[src/rtl/bus_responder.sv]
// Memory-side responder for the 6502 multiplexed bus: demuxes address/rw, issues one req/ack per bus cycle.
// Define BUS_RESPONDER_SYNC_EN for a 2-flop input synchronizer (phi asynchronous to clk); default is 1 stage.
module bus_responder #(
  parameter logic [7:0] IDLE_DATA = 8'hFF
) (
  input  logic        clk,
  input  logic        rst_n,
  input  logic        phi,
  input  logic [7:0]  ab_mux,
  input  logic [7:0]  db_in,
  output logic [7:0]  db_out,
  output logic [7:0]  db_oe,
  output logic        mem_req,
  output logic        mem_we,
  output logic [15:0] mem_addr,
  output logic [7:0]  mem_wdata,
  input  logic [7:0]  mem_rdata,
  input  logic        mem_ack,
  output logic        busy,
  output logic        late_err
);

  localparam logic [1:0] IDLE = 2'd0;
  localparam logic [1:0] REQ  = 2'd1;
  localparam logic [1:0] HOLD = 2'd2;

  logic       phi_s;
  logic       phi_s_d;
  logic [7:0] ab_s;
  logic [7:0] db_s;
  logic       fall;
  logic       rise;
  logic [1:0] state;
  logic [7:0] addr_lo;
  logic [7:0] addr_hi;
  logic [7:0] rdata_r;
  logic       rw_r;
  logic       drive_r;
  logic       rise_seen;

  // phi stages reset low so a release with phi low never fakes a falling edge
`ifdef BUS_RESPONDER_SYNC_EN
  logic       phi_p0;
  logic [7:0] ab_p0;
  logic [7:0] db_p0;

  always_ff @(posedge clk or negedge rst_n) begin
    if (!rst_n) begin
      phi_p0  <= 1'b0;
      phi_s   <= 1'b0;
      phi_s_d <= 1'b0;
    end else begin
      phi_p0  <= phi;
      phi_s   <= phi_p0;
      phi_s_d <= phi_s;
    end
  end

  always_ff @(posedge clk) begin
    ab_p0 <= ab_mux;
    db_p0 <= db_in;
    ab_s  <= ab_p0;
    db_s  <= db_p0;
  end
`else
  always_ff @(posedge clk or negedge rst_n) begin
    if (!rst_n) begin
      phi_s   <= 1'b0;
      phi_s_d <= 1'b0;
    end else begin
      phi_s   <= phi;
      phi_s_d <= phi_s;
    end
  end

  always_ff @(posedge clk) begin
    ab_s <= ab_mux;
    db_s <= db_in;
  end
`endif

  assign fall = phi_s_d & ~phi_s;
  assign rise = ~phi_s_d & phi_s;

  // bus-cycle state machine
  always_ff @(posedge clk or negedge rst_n) begin
    if (!rst_n) begin
      state     <= IDLE;
      addr_lo   <= 8'h00;
      addr_hi   <= 8'h00;
      mem_wdata <= 8'h00;
      mem_req   <= 1'b0;
      mem_we    <= 1'b0;
      rw_r      <= 1'b0;
      drive_r   <= 1'b0;
      rise_seen <= 1'b0;
      late_err  <= 1'b0;
    end else begin
      case (state)
        IDLE: begin
          if (phi_s) begin
            addr_lo <= ab_s;
            rw_r    <= db_s[0];
          end
          if (fall) begin
            addr_hi   <= ab_s;
            mem_wdata <= db_s;
            mem_req   <= 1'b1;
            mem_we    <= rw_r;
            rise_seen <= 1'b0;
            state     <= REQ;
          end
        end
        REQ: begin
          if (rise) begin
            late_err  <= 1'b1;
            rise_seen <= 1'b1;
          end
          if (mem_ack) begin
            mem_req <= 1'b0;
            // an ack after the address phase has restarted must not drive the pins
            if (rise_seen || rise) begin
              state <= IDLE;
            end else begin
              drive_r <= ~rw_r;
              state   <= HOLD;
            end
          end
        end
        HOLD: begin
          if (rise) begin
            drive_r <= 1'b0;
            addr_lo <= ab_s;
            rw_r    <= db_s[0];
            state   <= IDLE;
          end
        end
        default: begin
          mem_req <= 1'b0;
          drive_r <= 1'b0;
          state   <= IDLE;
        end
      endcase
    end
  end

  always_ff @(posedge clk) begin
    if (state == REQ && mem_ack && !mem_we) begin
      rdata_r <= mem_rdata;
    end
  end

  // db_oe gated on raw phi so the pins are released the moment the address phase starts
  assign db_oe    = {8{drive_r & ~phi}};
  assign db_out   = drive_r ? rdata_r : IDLE_DATA;
  assign mem_addr = {addr_hi, addr_lo};
  assign busy     = (state == REQ) || (state == HOLD);

endmodule

[config.mk]
export PLATFORM = ihp-sg13g2
export DESIGN_NAME = bus_responder
export DESIGN_NICKNAME = d
export VERILOG_FILES = /design/src/rtl/bus_responder.sv
export SDC_FILE = /design/constraint.sdc
export NUM_CORES = 1
export LEC_CHECK = 0
export ABC_AREA = 1
export BUFFER_PORTS_ARGS = -buffer_cell sg13g2_buf_4
export CAP_MARGIN = 20
export CORE_MARGIN = 24
export CORE_UTILIZATION = 55
export CTS_CLUSTER_SIZE = 7
export DETAILED_ROUTE_END_ITERATION = 10
export GPL_ROUTABILITY_DRIVEN = 0
export GPL_TIMING_DRIVEN = 0
export PLACE_DENSITY_LB_ADDON = 0.15
export SYNTH_ARGS = -nofsm -noshare
export SYNTH_HDL_FRONTEND = slang
export SYNTH_SLANG_ARGS = --single-unit
[constraint.sdc]
create_clock -name clk -period 1.99 [get_ports clk]
set_input_delay 0.398 -clock clk [delete_from_list [all_inputs] [get_ports clk]]
set_output_delay 0.398 -clock clk [all_outputs]
set_load 0.05 [all_outputs]
---- Word-level counts from Yosys, hierarchy flattened ----
Index checks and enable logic that the tools add are counted.
operators by class
  reduce and logical (&&, ||, !) cells .... 15
  multiplexer cells ....................... 22
  equality and inequality tests ........... 8
  bitwise gates (word level) .............. 9
operators with widths
  cell                                                                    count
  8-bit two-way mux                                                       3
  8-bit case mux with 2 select lines                                      1
  2-bit inequality test (second input constant)                           6
  3-bit AND reduction                                                     4
  1-bit two-way mux                                                       9
  2-bit two-way mux                                                       4
  1-bit NOT                                                               6
  1-bit case mux with 3 select lines                                      2
  2-bit case mux with 3 select lines                                      1
  1-bit case mux with 2 select lines                                      2
  2-bit AND reduction                                                     2
  4-bit AND reduction                                                     1
  2-bit nonzero test                                                      2
  1-bit bitwise AND                                                       3
  2-bit by 1-bit equality test with 1-bit output (second input constant)  1
  2-bit equality test (second input constant)                             1
  1-bit logical AND                                                       2
  2-bit zero test                                                         1
  1-bit logical OR                                                        2
  1-bit zero test                                                         1
storage, ports and cells
  register bits ........................... 58
  logic and storage cells ................. 69

---- Longest topological paths before layout ----
  word-level depth ........................ 6
  mapped depth ............................ 8
  mapped depth without buffers ............ 7

---- Least setup slack after synthesis ----
OpenSTA, ideal clock, no wires.
  kind .................................... input to output
  start point ............................. in phi
  end point ............................... out db_oe[1]
  cell stages on the path ................. 2
  setup slack ............................. 0.479 ns
  buffers on the path ..................... 1
  data arrival time ....................... 1.113 ns
  required time ........................... 1.592 ns
  path through ............................ nor2b_1 -> buf_1
on the way
  cells in the longest elaborated chain, start to end .. 2
RTL lines
  what               line  source
  start, declared    8     input logic phi,
  1-bit NOT          154   assign db_oe = {8{drive_r & ~phi}};
  1-bit bitwise AND  154
  end, declared      12    output logic [7:0] db_oe,
No other way between the ends.

---- Worst setup path after layout ----
  start point ............................. reg drive_r
  end point ............................... out db_oe[3]
on the way
  cells in the longest elaborated chain, start to end .. 1
RTL lines
  what                    line  source
  start, declared         38    logic drive_r;
  start signal, assigned  125   drive_r <= ~rw_r;
  1-bit bitwise AND       154
No other way between the ends.

==> impl_metrics.env <==
export IMPL_status="finished, violations left"
export IMPL_violations="fanout limit"
export IMPL_comb_power_share_pct=30.5
export IMPL_grt_max_degree=17
export IMPL_dp_hpwl_mm=6.20
export IMPL_via_count=1630
export IMPL_grt_pass1_vias=1807
export IMPL_power_density_nw_per_um2=762
export IMPL_grtUsageTotal_pct=6.31
export IMPL_p_clk_share_pct=20.9
export IMPL_final_area_um2=5890
export IMPL_ys_ff_latch=58
export IMPL_core_area_um2=7220
export IMPL_rsz0062_at_grt="no"
export IMPL_endpoint_kind="output pin"
export IMPL_final_nets=373
export IMPL_synth_avg_cell_area_um2=19.1
export IMPL_cp_required_ns=1.59
export IMPL_wl_mm=7.82
export IMPL_synth_cell_types=20
export IMPL_crit_path_start="drive_r"
export IMPL_final_layout_size_suffix_gt1_share_pct=28.9
export IMPL_drv_fanout=1
export IMPL_cts_setup_buffers=0
export IMPL_hold_worst_slack_ns=0.162
export IMPL_grt_overflow=0
export IMPL_cellLeakagePower_nw=138
export IMPL_switchingPower_w=0.00130
export IMPL_tightest_slew_ns=0.247
export IMPL_stdcell_count=349
export IMPL_intPower_w=0.00319
export IMPL_taps=0
export IMPL_antenna_found_initial=0
export IMPL_start_util_pct=57.8
export IMPL_synthCells=219
export IMPL_rr_worst_depth=8
export IMPL_fin_skew_ns=0.00165
export IMPL_cp_max_fo=8
export IMPL_dpl_instance_area_um2=5470
export IMPL_io_pins=72
export IMPL_max_freq_mhz=685
export IMPL_crit_top_cell="buf_1"
export IMPL_cts_root_buf="buf_4"
export IMPL_cp_arrival_ns=1.06
export IMPL_synth_seq_area_share_pct=68.0
export IMPL_fp_dieH_um=135
export IMPL_setup_violations=0
export IMPL_cpPeakStageDelay_ns=0.24
export IMPL_clk_latency_ns=0.32
export IMPL_reg2reg_to="mem_wdata[5]"
export IMPL_wl_per_cell_um=22.4
export IMPL_die_area_um2=18300
export IMPL_drc=0
export IMPL_finalSetupTns_ns=0
export IMPL_hold_path_class="input port to flop"
export IMPL_dp_cells=326
export IMPL_pwr_share_seq_pct=48.6
export IMPL_drt_pass1_iterations=4
export IMPL_cts_tree="done"
export IMPL_hp_start="db_in[7]"
export IMPL_min_path_cells=1
export IMPL_grt_pass1_wl_mm=12.2
export IMPL_clkTransAtPathRegs_ns=0.03
export IMPL_final_util_pct=81.6
export IMPL_drt_vias_per_instance=4.67
export IMPL_clock_sinks=58
export IMPL_ctsHtreeMaxLevel=4
export IMPL_synthToLayoutAreaGrowth_pct=41.1
export IMPL_rows=22
export IMPL_ys_warn_count=1
export IMPL_reg2reg_from="state[1]"
export IMPL_relSlewSlack_pct=90.2
export IMPL_path_cells="buf_1 -> nor2b_1 -> buf_1 -> buf_4"
export IMPL_antenna_cells=0
export IMPL_hold_buffers=0
export IMPL_clockBufferDepth=2
export IMPL_die_w_um=135
export IMPL_ir_worst_vdd_uv=8680
export IMPL_antenna_left=0
export IMPL_drv_slew=0
export IMPL_period_share_pct=73.3
export IMPL_numCtsBuffers=17
export IMPL_critPathKind="flop to output pin"
export IMPL_dr_first_iter_drc_count=54
export IMPL_netlist_area_um2=4180
export IMPL_post_cts_resized=0
export IMPL_cp_slowest_cell="nor2b_1"
export IMPL_reg2reg_setup_slack_ns=0.67
export IMPL_io_buffers=71
export IMPL_post_route_min_period_ns=1.46
export IMPL_worst_setup_path_start_kind="flop"
export IMPL_swShare_pct=28.9
export IMPL_whs_endpoint="db_s[7]"
export IMPL_hold_viol=0
export IMPL_cap_violations=0
## sequential cells by signal (all words and copies together) (netlist names)
signal     cells
mem_we         1
rise_seen      1
addr_hi        8
phi_s_d        1
mem_wdata      8
rw_r           1
drive_r        1
late_err       1
addr_lo        8
rdata_r        8
state          2
db_s           8
phi_s          1
mem_req        1
ab_s           8
## cell usage in the layout, fill, tap and decap left out, types with 5 or more instances in the layout
cell	n
buf_4	74
dfrbpq_1	58
nand2_1	41
inv_1	38
o21ai_1	26
tiehi	24
buf_1	21
buf_8	20
nor2_1	16
a21oi_1	10
nand2b_1	8
nand3_1	5
## cells by family after synthesis
| group | after synthesis | synth area share (%) |
|---|---|---|
| AOI/OAI and AO/OA | 36 | 7.82 |
| DFF | 58 | 68.0 |
| other | 1 | 0.174 |
| buffers and inverters | 50 | 10.2 |
| and+or+nand+nor | 74 | 13.8 |
## synthesized netlist by cell type
library cell,number,area (µm²)
buf_16,1,45.4
buf_2,1,9.07
nand2b_1,8,72.6
tiehi,1,7.26
o21ai_1,26,236
nor2_2,1,10.9
nor2_1,16,116
nor2b_1,1,9.07
inv_2,1,7.26
inv_4,1,10.9
nand2_1,41,298
buf_4,2,29.0
nor2b_2,1,12.7
buf_8,4,94.3
buf_1,8,58.1
a21oi_1,10,90.7
dfrbpq_1,58,2840
nand3_1,5,45.4
inv_1,32,174
nand2_2,1,10.9
## per-stage QoR
step           setup slack, ns  total power, W
2_1_floorplan            0.479         0.00303
3_3_place_gp             0.723         0.00353
3_5_place_dp             0.674         0.00358
4_1_cts                  0.497         0.00454
5_1_grt                  0.382         0.00469
6_report                 0.531         0.00449
## per-layer routing
metal | vias up | share of wire (%) | wire length (µm) | track usage [%]
Metal5 | - | 0 | 0 | 0
Metal4 | 0 | 0.40 | 31 | 0
Metal3 | 4 | 41 | 3170 | 9.26
Metal2 | 681 | 59 | 4620 | 16.9
Metal1 | 945 | - | - | -
## critical path: cells and delay by family, from the launching register on
family                 cells  cell delay [ns]
buffers and inverters      3             0.33
and+or+nand+nor            1             0.24
DFF                        1             0.17
## worst max-delay path by stage
stage / cells after the start / to
after floorplan: 2 / db_oe[1]
after global placement: 4 / db_oe[2]
after detailed placement: 8 / mem_wdata[5]
after CTS: 4 / db_oe[1]
after global routing: 4 / db_oe[6]
final: 4 / db_oe[3]
## area by class of cell
cell class | count | area [µm²]
tie cells | 24 | 174
repair buffers | 84 | 1120
fillers | 266 | 1330
inverters | 34 | 192
flip-flops and latches | 58 | 2840
clock inverters | 6 | 32.7
clock buffers | 17 | 392
multi-input cells | 110 | 902
plain buffers | 16 | 236
## power by group through the flow
stage | Clock, W | Combinational, W | Sequential, W
floorplan | 0 | 0.000456 | 0.00257
global placement | 0 | 0.00135 | 0.00219
detailed placement | 0 | 0.00139 | 0.00220
CTS | 0.000952 | 0.00140 | 0.00219
global route | 0.00101 | 0.00147 | 0.00221
finish | 0.000937 | 0.00137 | 0.00218
(Power assumes the default switching activity.)
